`config.mk`:
```
export PLATFORM = asap7
export DESIGN_NAME = scene_timing_engine
export DESIGN_NICKNAME = d
export VERILOG_FILES = /design/src/rtl/scene_pkg.sv /design/src/rtl/scene_video_timing.sv /design/src/rtl/scene_timing_engine.sv
export SDC_FILE = /design/constraint.sdc
export NUM_CORES = 1
export LEC_CHECK = 0
export BUFFER_PORTS_ARGS = -buffer_cell BUFx2_ASAP7_75t_R
export CAP_MARGIN = 40
export CORE_ASPECT_RATIO = 1.75
export CORE_MARGIN = 1
export CORE_UTILIZATION = 45
export CORNER = BC
export DETAILED_ROUTE_END_ITERATION = 10
export PLACE_DENSITY = 0.66
export SLEW_MARGIN = 20
export SYNTH_ARGS = -nofsm -noshare
export SYNTH_HDL_FRONTEND = slang
export SYNTH_HIERARCHICAL = 1
export SYNTH_MINIMUM_KEEP_SIZE = 0
export SYNTH_SLANG_ARGS = --single-unit
export TNS_END_PERCENT = 100
```
`constraint.sdc`:
```
# times in ps, capacitances in fF
create_clock -name clk -period 490 [get_ports clk]
set_input_delay 122.5 -clock clk [delete_from_list [all_inputs] [get_ports clk]]
set_output_delay 122.5 -clock clk [all_outputs]
set_load 2 [all_outputs]
```
`src/rtl/scene_pkg.sv`:
```
// Shared types and helpers for the scene timing engine: pattern ids, the scene
// sequencer states and the line/frame total helper.
package scene_pkg;

  typedef enum logic [1:0] {
    PAT_BARS     = 2'd0,
    PAT_CHECKER  = 2'd1,
    PAT_XOR      = 2'd2,
    PAT_GRADIENT = 2'd3
  } pattern_e;

  typedef enum logic {
    ST_IDLE    = 1'b0,
    ST_PENDING = 1'b1
  } scene_state_e;

  // Total length of a line or frame from its visible/porch/sync segments.
  function automatic int unsigned line_total(input int unsigned vis,
                                             input int unsigned front,
                                             input int unsigned sync,
                                             input int unsigned back);
    return vis + front + sync + back;
  endfunction

endpackage

```
`src/rtl/scene_video_timing.sv`:
```
// VGA raster timing: h/v counters, registered display_on/sync and a frame_tick
// that is high while the counters sit on the last pixel of the frame.
module scene_video_timing
  import scene_pkg::*;
#(
  parameter int unsigned H_VISIBLE        = 640,
  parameter int unsigned H_FRONT          = 16,
  parameter int unsigned H_SYNC           = 96,
  parameter int unsigned H_BACK           = 48,
  parameter int unsigned V_VISIBLE        = 480,
  parameter int unsigned V_FRONT          = 10,
  parameter int unsigned V_SYNC           = 2,
  parameter int unsigned V_BACK           = 33,
  parameter int unsigned SYNC_ACTIVE_HIGH = 0
) (
  input  logic       clk,
  input  logic       reset,
  output logic [9:0] hpos,
  output logic [9:0] vpos,
  output logic       visible_c,
  output logic       display_on,
  output logic       hsync,
  output logic       vsync,
  output logic       frame_tick
);

  localparam int unsigned H_TOTAL  = line_total(H_VISIBLE, H_FRONT, H_SYNC, H_BACK);
  localparam int unsigned V_TOTAL  = line_total(V_VISIBLE, V_FRONT, V_SYNC, V_BACK);
  localparam int unsigned HS_START = H_VISIBLE + H_FRONT;
  localparam int unsigned HS_END   = HS_START + H_SYNC;
  localparam int unsigned VS_START = V_VISIBLE + V_FRONT;
  localparam int unsigned VS_END   = VS_START + V_SYNC;
  localparam logic        SYNC_ON  = (SYNC_ACTIVE_HIGH != 0);

  logic [9:0] hpos_q, hpos_d;
  logic [9:0] vpos_q, vpos_d;
  logic       display_on_q, display_on_d;
  logic       hsync_q, hsync_d;
  logic       vsync_q, vsync_d;
  logic       frame_tick_q, frame_tick_d;
  logic       h_wrap, v_wrap, hs_act, vs_act;

  always_comb begin
    h_wrap    = (hpos_q == 10'(H_TOTAL - 1));
    v_wrap    = (vpos_q == 10'(V_TOTAL - 1));
    hpos_d    = h_wrap ? 10'd0 : hpos_q + 10'd1;
    vpos_d    = vpos_q;
    if (h_wrap) begin
      vpos_d = v_wrap ? 10'd0 : vpos_q + 10'd1;
    end
    visible_c    = (hpos_q < 10'(H_VISIBLE)) && (vpos_q < 10'(V_VISIBLE));
    hs_act       = (hpos_q >= 10'(HS_START)) && (hpos_q < 10'(HS_END));
    vs_act       = (vpos_q >= 10'(VS_START)) && (vpos_q < 10'(VS_END));
    display_on_d = visible_c;
    hsync_d      = hs_act ? SYNC_ON : ~SYNC_ON;
    vsync_d      = vs_act ? SYNC_ON : ~SYNC_ON;
    // Registered so it is high exactly while the counters show the frame's last pixel.
    frame_tick_d = (hpos_d == 10'(H_TOTAL - 1)) && (vpos_d == 10'(V_TOTAL - 1));
  end

  always_ff @(posedge clk) begin
    if (reset) begin
      hpos_q       <= 10'd0;
      vpos_q       <= 10'd0;
      display_on_q <= 1'b0;
      hsync_q      <= ~SYNC_ON;
      vsync_q      <= ~SYNC_ON;
      frame_tick_q <= 1'b0;
    end else begin
      hpos_q       <= hpos_d;
      vpos_q       <= vpos_d;
      display_on_q <= display_on_d;
      hsync_q      <= hsync_d;
      vsync_q      <= vsync_d;
      frame_tick_q <= frame_tick_d;
    end
  end

  assign hpos       = hpos_q;
  assign vpos       = vpos_q;
  assign display_on = display_on_q;
  assign hsync      = hsync_q;
  assign vsync      = vsync_q;
  assign frame_tick = frame_tick_q;

endmodule

```
`src/rtl/scene_timing_engine.sv`:
```
// Demoscene video core: raster timing, frame counter, scene sequencer with a
// valid/ready override port, and a registered procedural pattern renderer.
module scene_timing_engine
  import scene_pkg::*;
#(
  parameter int unsigned H_VISIBLE        = 640,
  parameter int unsigned H_FRONT          = 16,
  parameter int unsigned H_SYNC           = 96,
  parameter int unsigned H_BACK           = 48,
  parameter int unsigned V_VISIBLE        = 480,
  parameter int unsigned V_FRONT          = 10,
  parameter int unsigned V_SYNC           = 2,
  parameter int unsigned V_BACK           = 33,
  parameter int unsigned SYNC_ACTIVE_HIGH = 0,
  parameter int unsigned COLOR_BITS       = 2,
  parameter int unsigned NUM_SCENES       = 4,
  parameter int unsigned FRAMES_PER_SCENE = 120
) (
  input  logic                  clk,
  input  logic                  reset,
  input  logic                  auto_en,
  input  logic                  req_valid,
  input  logic [3:0]            req_scene,
  output logic                  req_ready,
  output logic                  req_err,
  output logic [9:0]            hpos,
  output logic [9:0]            vpos,
  output logic                  display_on,
  output logic                  hsync,
  output logic                  vsync,
  output logic [COLOR_BITS-1:0] vga_r,
  output logic [COLOR_BITS-1:0] vga_g,
  output logic [COLOR_BITS-1:0] vga_b,
  output logic [15:0]           frame_count,
  output logic [3:0]            scene,
  output logic                  frame_tick
);

  localparam int unsigned CB      = COLOR_BITS;
  localparam int unsigned RGB_W   = 3 * CB;
  localparam int unsigned BAR_W   = H_VISIBLE / 8;
  localparam int unsigned COL_W   = $clog2(BAR_W + 1);
  localparam int unsigned TIMER_W = $clog2(FRAMES_PER_SCENE + 1);
  localparam int unsigned H_TOTAL = line_total(H_VISIBLE, H_FRONT, H_SYNC, H_BACK);

  logic visible_c;

  scene_video_timing #(
    .H_VISIBLE       (H_VISIBLE),
    .H_FRONT         (H_FRONT),
    .H_SYNC          (H_SYNC),
    .H_BACK          (H_BACK),
    .V_VISIBLE       (V_VISIBLE),
    .V_FRONT         (V_FRONT),
    .V_SYNC          (V_SYNC),
    .V_BACK          (V_BACK),
    .SYNC_ACTIVE_HIGH(SYNC_ACTIVE_HIGH)
  ) u_timing (
    .clk       (clk),
    .reset     (reset),
    .hpos      (hpos),
    .vpos      (vpos),
    .visible_c (visible_c),
    .display_on(display_on),
    .hsync     (hsync),
    .vsync     (vsync),
    .frame_tick(frame_tick)
  );

  scene_state_e       state_q, state_d;
  logic [3:0]         scene_q, scene_d;
  logic [3:0]         pend_q, pend_d;
  logic [TIMER_W-1:0] timer_q, timer_d;
  logic               req_ready_q, req_ready_d;
  logic               req_err_q, req_err_d;
  logic [15:0]        frame_count_q, frame_count_d;
  logic [COL_W-1:0]   col_q, col_d;
  logic [2:0]         bar_q, bar_d;
  logic [CB-1:0]      r_q, r_d, g_q, g_d, b_q, b_d;
  logic [CB-1:0]      pat_r, pat_g, pat_b;
  logic [RGB_W-1:0]   xor_v;
  logic [9:0]         f10;
  logic               chk_c;

  // Scene sequencer: pending requests win over auto-advance at the frame end;
  // a request accepted on the frame-end cycle waits for the following one.
  always_comb begin
    state_d       = state_q;
    scene_d       = scene_q;
    timer_d       = timer_q;
    pend_d        = pend_q;
    req_err_d     = 1'b0;
    frame_count_d = frame_tick ? frame_count_q + 16'd1 : frame_count_q;
    if (frame_tick) begin
      if (state_q == ST_PENDING) begin
        scene_d = pend_q;
        timer_d = '0;
        state_d = ST_IDLE;
      end else if (auto_en) begin
        if (timer_q == TIMER_W'(FRAMES_PER_SCENE - 1)) begin
          scene_d = (scene_q == 4'(NUM_SCENES - 1)) ? 4'd0 : scene_q + 4'd1;
          timer_d = '0;
        end else begin
          timer_d = timer_q + TIMER_W'(1);
        end
      end
    end
    if (req_valid && req_ready_q) begin
      if ({1'b0, req_scene} >= 5'(NUM_SCENES)) begin
        req_err_d = 1'b1;
      end else begin
        pend_d  = req_scene;
        state_d = ST_PENDING;
      end
    end
    req_ready_d = (state_d == ST_IDLE);
  end

  // Bar tracker follows hpos so that bar_q is the bar of the current pixel.
  always_comb begin
    col_d = col_q;
    bar_d = bar_q;
    if (hpos == 10'(H_TOTAL - 1)) begin
      col_d = '0;
      bar_d = 3'd0;
    end else if (col_q == COL_W'(BAR_W - 1)) begin
      col_d = '0;
      bar_d = bar_q + 3'd1;
    end else begin
      col_d = col_q + COL_W'(1);
    end
  end

  always_comb begin
    f10   = frame_count_q[9:0];
    chk_c = 1'((hpos + f10) >> 4) ^ vpos[4];
    xor_v = RGB_W'((hpos ^ vpos) + f10);
    pat_r = '0;
    pat_g = '0;
    pat_b = '0;
    case (pattern_e'(scene_q[1:0]))
      PAT_BARS: begin
        pat_r = {CB{bar_q[0]}};
        pat_g = {CB{bar_q[1]}};
        pat_b = {CB{bar_q[2]}};
      end
      PAT_CHECKER: begin
        pat_r = {CB{chk_c}};
        pat_g = {CB{chk_c}};
        pat_b = {CB{chk_c}};
      end
      PAT_XOR: begin
        pat_r = xor_v[CB-1:0];
        pat_g = xor_v[2*CB-1:CB];
        pat_b = xor_v[3*CB-1:2*CB];
      end
      PAT_GRADIENT: begin
        pat_r = hpos[8 -: CB];
        pat_g = vpos[8 -: CB];
        pat_b = frame_count_q[7 -: CB];
      end
    endcase
    r_d = visible_c ? pat_r : '0;
    g_d = visible_c ? pat_g : '0;
    b_d = visible_c ? pat_b : '0;
  end

  always_ff @(posedge clk) begin
    if (reset) begin
      state_q       <= ST_IDLE;
      scene_q       <= 4'd0;
      pend_q        <= 4'd0;
      timer_q       <= '0;
      req_ready_q   <= 1'b1;
      req_err_q     <= 1'b0;
      frame_count_q <= 16'd0;
      col_q         <= '0;
      bar_q         <= 3'd0;
      r_q           <= '0;
      g_q           <= '0;
      b_q           <= '0;
    end else begin
      state_q       <= state_d;
      scene_q       <= scene_d;
      pend_q        <= pend_d;
      timer_q       <= timer_d;
      req_ready_q   <= req_ready_d;
      req_err_q     <= req_err_d;
      frame_count_q <= frame_count_d;
      col_q         <= col_d;
      bar_q         <= bar_d;
      r_q           <= r_d;
      g_q           <= g_d;
      b_q           <= b_d;
    end
  end

  assign req_ready   = req_ready_q;
  assign req_err     = req_err_q;
  assign frame_count = frame_count_q;
  assign scene       = scene_q;
  assign vga_r       = r_q;
  assign vga_g       = g_q;
  assign vga_b       = b_q;

endmodule

```
==> results of run 1 <==
[cell type report]
type,instances,area share
flip-flops and latches,74,0.324
clock buffers,11,0.0270
clock inverters,5,0.00724
multi-input cells,298,0.483
repair buffers,59,0.0647
well taps,110,0.0482
inverters,69,0.0456
[kinds of logic (layout without fill, tap and decap cells)]
| family | after synthesis | after routing | share of synthesized area |
|---|---|---|---|
| fa+ha+maj | 4 | 4 | 0.0102 |
| xor+xnor | 37 | 37 | 0.103 |
| buf+inv | 87 | 144 | 0.0802 |
| compound gates | 68 | 68 | 0.135 |
| flops | 74 | 74 | 0.370 |
| simple gates | 189 | 189 | 0.302 |
[metal layers]
| layer | GRT usage | share of wire | up-vias |
|---|---|---|---|
| M1 | - | - | 1629 |
| M2 | 0.139 | 0.35 | 2170 |
| M3 | 0.184 | 0.56 | 140 |
| M4 | 0.0232 | 0.043 | 47 |
| M5 | 0.0319 | 0.045 | 0 |
| M6 | 0 | 0 | 0 |
| M7 | 0 | 0 | - |
[Yosys cell counts (5+ instances only)]
library cell | count | share of area
XNOR2x2 | 27 | 0.074
OR3x1 | 26 | 0.039
AND2x2 | 30 | 0.045
NAND2x1 | 24 | 0.036
OAI21x1 | 11 | 0.022
AO21x1 | 16 | 0.024
AND3x1 | 28 | 0.042
OA21x2 | 11 | 0.019
OR4x1 | 16 | 0.028
NOR2x1 | 20 | 0.030
OA211x2 | 9 | 0.018
AND4x1 | 11 | 0.019
DFFHQNx1 | 74 | 0.37
AOI21x1 | 5 | 0.010
AO22x1 | 6 | 0.013
BUFx2 | 11 | 0.014
INVx1 | 68 | 0.051
XOR2x2 | 6 | 0.016
OR2x2 | 18 | 0.027
[layout by cell type, fill, tap and decap left out, drive strengths merged]
cell / netlist / layout
AND4: 13 / 13
AND2: 30 / 30
AOI21: 5 / 5
OR2: 18 / 18
OA211: 9 / 9
BUF: 18 / 70
AO22: 6 / 6
NOR2: 20 / 20
OA22: 2 / 2
AO221: 3 / 3
OAI22: 1 / 1
NAND3: 1 / 1
OR3: 27 / 27
OAI21: 11 / 11
OA31: 2 / 2
XNOR2: 31 / 31
DFFHQN: 74 / 74
FA: 1 / 1
OA21: 11 / 11
OR5: 4 / 4
AND3: 29 / 29
AO21: 16 / 16
XOR2: 6 / 6
AND5: 3 / 3
OR4: 18 / 18
INV: 69 / 74
NAND2: 24 / 24
NOR3: 2 / 2
MAJ: 3 / 3
AOI211: 2 / 2
[registers in the layout, indices dropped and copies added (netlist names), 2 cells and up]
signal / cells
u_timing/vpos: 10
vga_b: 2
u_timing/hpos: 10
col_q: 7
bar_q: 3
vga_r: 2
scene: 4
timer_q: 7
vga_g: 2
frame_count: 16
pend_q: 4
[metrics by stage]
| stage | power (mW) | instance area, um^2 | hold slack, ps |
|---|---|---|---|
| detailed placement | 0.267 | 64.2 | 43.1 |
| finish | 0.456 | 66.5 | 43.1 |
| CTS | 0.459 | 66.5 | 43.5 |
| floorplan | 0.262 | 58.4 | 40.2 |
| global route | 0.467 | 66.5 | 45.6 |
| global placement | 0.267 | 64.2 | 41.7 |
[how the worst max path moves through the flow]
| stage | startpoint | to | slack (ps) | cells after the start |
|---|---|---|---|---|
| 2_1_floorplan | u_timing/hpos[0] | vga_b[0] | 226 | 10 |
| 3_3_place_gp | reset | u_timing/frame_tick | 182 | 5 |
| 3_5_place_dp | reset | u_timing/frame_tick | 180 | 5 |
| 4_1_cts | u_timing/hpos[5] | hpos[5] | 198 | 2 |
| 5_1_grt | u_timing/hpos[5] | hpos[5] | 193 | 2 |
| 6_report | u_timing/hpos[5] | hpos[5] | 199 | 2 |
[power by group through the flow]
stage               sequential, mW  combinational [mW]  clock [mW]
finish                       0.233              0.0251       0.198
global placement             0.242              0.0249           0
CTS                          0.233              0.0252       0.201
floorplan                    0.241              0.0209           0
global route                 0.233              0.0263       0.208
detailed placement           0.242              0.0251           0
[critical path: cells and delay by family, from the launching register on]
family	cells	cell delay [ps]
flops	1	67
buf+inv	2	51
==> flow_summary.ini, run 1 <==
[grt]
grt_pass1_wl_mm = 1.81
grt_pass1_vias = 3983
track_usage = 0.0784
gr-total-overflow = 0
grt_max_degree = 28

[power_and_ir_drop]
leakagePower_nw = 43.2
p_comb_frac = 0.055
p_int_mw = 0.347
vdd_drop_max_v = 0.00196
power.share.clock = 0.434
switching_share = 0.240
net-switching-power_mw = 0.109
powerDensity_mw_per_mm2 = 6860
power.share.sequential = 0.511

[finish]
utilization = 0.525
register_area_um2 = 21.6
area_growth_pct = 13.9
final_net_count = 520
drive_gt1_frac = 0.370
fill_cells = 703
final_cell_count_no_fill = 626
multi_input_area_um2 = 32.1
diodes = 0

[yosys]
ys_dominant_reg_cell = DFFHQNx1
synthCells = 459
syn_area_um2 = 58.4
synth-seq-cells = 74
synth_area_per_cell_um2 = 0.127
syn_nets = 468
yosys_warnings = 33
ys_seq_area_frac = 0.370
async_flop_share = 0
synthDistinctLibCells = 39

[timing]
max_freq_ghz = 3.44
slew_violations = 0
setup_viol = 0
final.setup.tns_ps = 0
hold_viol = 0
fin_crit_ps = 291
rsz0062_at_grt = false
tightestPinTransition_ps = 142
slew_headroom = 0.555
clock_skew_ps = 4.27
finalCritPeriodShare = 0.594
worst_slack_ps = 199

[route]
dr_wl_m4_um = 48
routed-via-count = 3986
m2_length_um = 394
finalWirelength_mm = 1.13
viasPerCell = 6.37
first_iter_violations = 39
m3_length_um = 632
wl_per_cell_um = 1.80
drcViolationCount = 0
firstDrtPassIters = 4
postRouteAntennaNets = 0

[run]
cap_violations = 0

[setup_path]
regToRegSetupSlack_ps = 219
rr_endpoint = vga_b[0]
crit_path_end_kind = output pin
crit_arrival_ps = 168
worst_r2r_path_depth = 10
critical_path_class = reg2out
startpoint_type = register
cp_cell_sequence = INVx1, BUFx2
worstReg2RegStart = u_timing/hpos[0]
slowest_delay_ps = 67
required_ps = 368
path_max_fanout = 9
cp_slowest_cell = DFFHQNx1

[floorplanning]
start_util = 0.461
fp.dieArea_um2 = 181
die_y_um = 17.1
core_area_um2 = 127
rows = 55
fp.dieW_um = 10.6
top_level_ports = 60

[clocking]
numClockSinks = 74
ctsResizeCount = 0
insertion_delay_ps = 49
post-cts-setup-buffers = 0
clk_pin_slew_ps = 21
cts_htree_levels = 3
cts_buffer_depth = 2
cts_tree = built
clockRootBuffer = BUFx4
cts_buffers = 9
cts_hold_buf = 0

[hold_path]
worstHoldPathCells = 2
hold_class = reg2reg
worstHoldStart = pend_q[2]
min_to = pend_q[2]

[placement]
port_buffers = 59
place_hpwl_um = 904
placedCellCount = 610
pre_cts_slack_ps = 180
place.gp.congestion = 0.554

[outcome]
status = completed
Note: power is estimated with default switching activity, not from simulation.
==> run 2, diff against run 1 <==
==> constraint.sdc (replaced) <==
# times in ps, capacitances in fF
create_clock -name clk -period 300 [get_ports clk]
set_input_delay 75 -clock clk [delete_from_list [all_inputs] [get_ports clk]]
set_output_delay 75 -clock clk [all_outputs]
set_load 2 [all_outputs]
==> run 2 against run 1 <==
Sequential cell count is the same. Critical path depth increased by 8. Clock-buffer cell count up 3. Hold slack got worse by 4.4 ps. Via count up 3.8%. Design area increased by 1.5%. Setup slack worse by 170 ps. Power increased by 72%. Register-to-register slack got worse by 190 ps.
==> flow_summary.ini, run 2 (synthesis gave the netlist of run 1 again) <==
[power_and_ir_drop]
vdd_drop_max_v = 0.00270
powerDensity_mw_per_mm2 = 11600
leakagePower_nw = 44.1

[route]
postRouteAntennaNets = 0
finalWirelength_mm = 1.16
dr_wl_m4_um = 62
first_iter_violations = 65
routed-via-count = 4137
m3_length_um = 663
viasPerCell = 6.55
wl_per_cell_um = 1.84
firstDrtPassIters = 2
drcViolationCount = 0
m2_length_um = 392

[clocking]
insertion_delay_ps = 48
cts_htree_levels = 3
post-cts-setup-buffers = 0
numClockSinks = 74
ctsResizeCount = 0
cts_buffer_depth = 2
cts_tree = built
cts_buffers = 9
clockRootBuffer = BUFx4
cts_hold_buf = 0
clk_pin_slew_ps = 19

[floorplanning]
start_util = 0.461
rows = 55
core_area_um2 = 127
fp.dieW_um = 10.6
fp.dieArea_um2 = 181
top_level_ports = 60
die_y_um = 17.1

[setup_path]
path_max_fanout = 7
regToRegSetupSlack_ps = 32
crit_arrival_ps = 307
worst_r2r_path_depth = 10
worstSetupStartpoint = u_timing/hpos[0]
worstReg2RegStart = u_timing/hpos[0]
startpoint_type = register
rr_endpoint = vga_b[0]
critical_path_class = reg2reg
required_ps = 339
crit_path_end_kind = register
crit_path_end = vga_b[0]

[timing]
tightestPinTransition_ps = 69.9
slew_headroom = 0.781
setup_viol = 0
hold_viol = 0
max_freq_ghz = 3.73
slew_violations = 0
hold_slack_ps = 38.8
fin_crit_ps = 268
finalCritPeriodShare = 0.894
clock_skew_ps = 3.59
rsz0062_at_grt = false
final.setup.tns_ps = 0

[finish]
layout_commonest_cell = DFFHQNx1
drive_gt1_frac = 0.377
area_growth_pct = 15.7
largest_reg_flops = 16
fill_cells = 687
diodes = 0
final_net_count = 526
final_cell_mix = DFFHQNx1 (74), INVx1 (68), BUFx2 (59)

[run]
cap_violations = 0

[grt]
track_usage = 0.0801
gr-total-overflow = 0
grt_pass1_wl_mm = 1.85
grt_max_degree = 16
grt_pass1_vias = 4042

[placement]
place.gp.congestion = 0.540
place_hpwl_um = 920
port_buffers = 59

[hold_path]
hold_class = in2reg
worstHoldStart = req_valid

[outcome]
status = completed
## run 2: how the worst min path moves through the flow
stage / cells after the start / to / slack, ps
after global routing: 2 / req_err / 34
after detailed placement: 2 / pend_q[3] / 41
after CTS: 2 / req_err / 37
after global placement: 2 / pend_q[2] / 41
final: 2 / req_err / 39
after floorplan: 2 / pend_q[2] / 40
## run 2: per-layer routing
| layer | share of wire | vias up | GRT usage |
|---|---|---|---|
| M1 | - | 1640 | - |
| M2 | 0.34 | 2272 | 0.139 |
| M3 | 0.57 | 171 | 0.191 |
| M4 | 0.053 | 50 | 0.0241 |
| M5 | 0.038 | 2 | 0.0305 |
| M6 | 0 | 2 | 0 |
| M7 | 0 | - | 0 |
## run 2: layout make-up
class	count	area [um^2]	area share
Timing Repair Buffer	65	4.83	0.0715
Tap cell	110	3.21	0.0475
Sequential cell	74	21.6	0.320
Inverter	69	3.03	0.0449
Multi-Input combinational cell	298	32.1	0.475
Clock inverter	2	0.394	0.00583
Clock buffer	14	2.38	0.0352
## run 2: where the power goes
| part | total, mW | internal (mW) | switching (mW) |
|---|---|---|---|
| registers | 0.381 | 0.376 | 0.00564 |
| logic | 0.0428 | 0.0204 | 0.0224 |
| clock network | 0.359 | 0.217 | 0.142 |
## run 2: worst max-delay path, cell delays in order, from the launching register on
cell,delay (ps)
DFFHQNx1,52
INVx1,25
XNOR2x2,31
OR2x2,20
FAx1,23
INVx1,13
MAJx2,23
MAJx2,20
XOR2x2,24
AND2x2,14
OA21x2,14
## run 2: stage by stage
step                std cells  worst slack, ps  total power [mW]  utilization  cell area [um^2]
finish                    632             31.7             0.783        0.533              67.5
global route              632             25.6             0.799        0.533              67.5
CTS                       632             34.2             0.787        0.533              67.5
detailed placement        616             31.6             0.438        0.511              64.7
global placement          616             34.5             0.438        0.511              64.7
floorplan                 459             36.3             0.428            -              58.4
==> run 3, diff against run 2 <==
--- a/config.mk
+++ b/config.mk
@@ -9,10 +9,9 @@
 export CAP_MARGIN = 40
 export CORE_ASPECT_RATIO = 1.75
 export CORE_MARGIN = 1
-export CORE_UTILIZATION = 45
+export CORE_UTILIZATION = 35
 export CORNER = BC
 export DETAILED_ROUTE_END_ITERATION = 10
-export PLACE_DENSITY = 0.66
 export SLEW_MARGIN = 20
 export SYNTH_ARGS = -nofsm -noshare
 export SYNTH_HDL_FRONTEND = slang
==> run 3 against run 2 <==
Combinational power grew 0.9%. Fmax up 7.9%. Clock-buffer cell count is the same. Largest power group unchanged. Clock skew increased by 0.93 ps. Die area is 24% higher. Via count down 2.9%. Non-clock buffer count is the same. Hold slack got worse by 0.83 ps. Register-to-register slack gained 20 ps.
==> flow_summary.ini, run 3 (synthesis gave the netlist of run 1 again) <==
[setup_path]
path_max_fanout = 5
cp_cell_sequence = INVx1, XNOR2x2, OR2x2, FAx1, INVx1, MAJx2, MAJx2, XOR2x2, AND2x2, OA21x2
critical_path_class = reg2reg
crit_path_end_kind = register
cpLargestDelayFamily = adder cells
startpoint_type = register
required_ps = 339
crit_arrival_ps = 288
worst-path-buf-inv = 2
slowest_delay_ps = 41
cp_slowest_cell = DFFHQNx1

[clocking]
cts_htree_levels = 3
clk_pin_slew_ps = 19
ctsResizeCount = 0
post-cts-setup-buffers = 0
cts_hold_buf = 0
cts_tree = built
cts_buffers = 9
cts_buffer_depth = 2
insertion_delay_ps = 49
clockRootBuffer = BUFx4
numClockSinks = 74

[timing]
finalCritPeriodShare = 0.828
max_freq_ghz = 4.02
hold_viol = 0
fin_crit_ps = 249
slew_headroom = 0.788
final.setup.tns_ps = 0
rsz0062_at_grt = false
tightestPinTransition_ps = 67.8
clock_skew_ps = 4.52
slew_violations = 0
setup_viol = 0

[power_and_ir_drop]
switching_share = 0.215
vdd_drop_max_v = 0.00340
leakagePower_nw = 44.3
powerDensity_mw_per_mm2 = 11800
p_int_mw = 0.631
p_comb_frac = 0.054
net-switching-power_mw = 0.172
fin_total_pwr_mw = 0.804
power.share.sequential = 0.473
power.share.clock = 0.473

[floorplanning]
die_y_um = 19.1
core_area_um2 = 163
start_util = 0.359
top_level_ports = 60
rows = 62
fp.dieW_um = 11.8
fp.dieArea_um2 = 224

[finish]
diodes = 0
fill_cells = 809
final_cell_mix = DFFHQNx1 (74), INVx1 (68), BUFx2 (60)
layout_commonest_cell = DFFHQNx1
multi_input_area_um2 = 32.1
register_area_um2 = 21.6
largest_reg_flops = 16
area_growth_pct = 16.3
final_net_count = 526
drive_gt1_frac = 0.377

[route]
viasPerCell = 6.22
drcViolationCount = 0
first_iter_violations = 44
routed-via-count = 4019
postRouteAntennaNets = 0
finalWirelength_mm = 1.17
firstDrtPassIters = 3
wl_per_cell_um = 1.82

[grt]
gr-total-overflow = 0
grt_max_degree = 17
grt_pass1_vias = 3966
grt_pass1_wl_mm = 1.88
track_usage = 0.0653

[placement]
port_buffers = 59
place.gp.congestion = 0.522
place_hpwl_um = 949

[run]
cap_violations = 0

[outcome]
status = completed

[hold_path]
hold_class = in2reg
-- run 3: changes by cell type in the layout (fill, tap and decap cells not counted), sizes merged --
cell,delta
INV,+1
CKINVDC,-1
-- run 3: area by class of cell --
type	instances	share of cell area
Multi-Input combinational cell	298	0.473
Sequential cell	74	0.318
Timing Repair Buffer	65	0.0711
Tap cell	124	0.0533
Inverter	69	0.0447
Clock buffer	14	0.0374
Clock inverter	2	0.00279
-- run 3: path summary, 6_finish.rpt --
kind / startpoint / to / slack (ps) / cells after the start
max reg2reg: u_timing/hpos[0] / vga_b[0] / 51 / 10
min: req_valid / req_err / 38 / 2
max: u_timing/hpos[0] / vga_b[0] / 51 / 10
min reg2reg: pend_q[3] / pend_q[3] / 42 / 2
-- run 3: through the flow --
step           hold slack (ps)  utilization  std cells  setup WS [ps]  instance area, um^2
2_1_floorplan             40.2            -        459           36.3                 58.4
3_3_place_gp              41.3        0.400        630           52.8                 65.2
6_report                  37.9        0.417        646           51.5                 67.9
3_5_place_dp              41.0        0.400        630           50.9                 65.2
5_1_grt                   35.0        0.417        646           44.1                 67.9
4_1_cts                   36.9        0.417        646           53.2                 67.9
-- run 3: power by group through the flow --
| stage | clock (mW) | combinational, mW | sequential (mW) |
|---|---|---|---|
| floorplan | 0 | 0.0341 | 0.394 |
| global placement | 0 | 0.0431 | 0.395 |
| detailed placement | 0 | 0.0433 | 0.395 |
| CTS | 0.383 | 0.0434 | 0.381 |
| global route | 0.393 | 0.0452 | 0.380 |
| finish | 0.380 | 0.0432 | 0.381 |
-- run 3: routing by layer --
metal / share of wire / wire length (um) / global-route usage
M3: 0.57 / 666 / 0.152
M7: 0 / 0 / 0
M6: 0 / 0 / 0
M2: 0.35 / 409 / 0.122
M5: 0.030 / 35 / 0.0207
M4: 0.053 / 62 / 0.0186
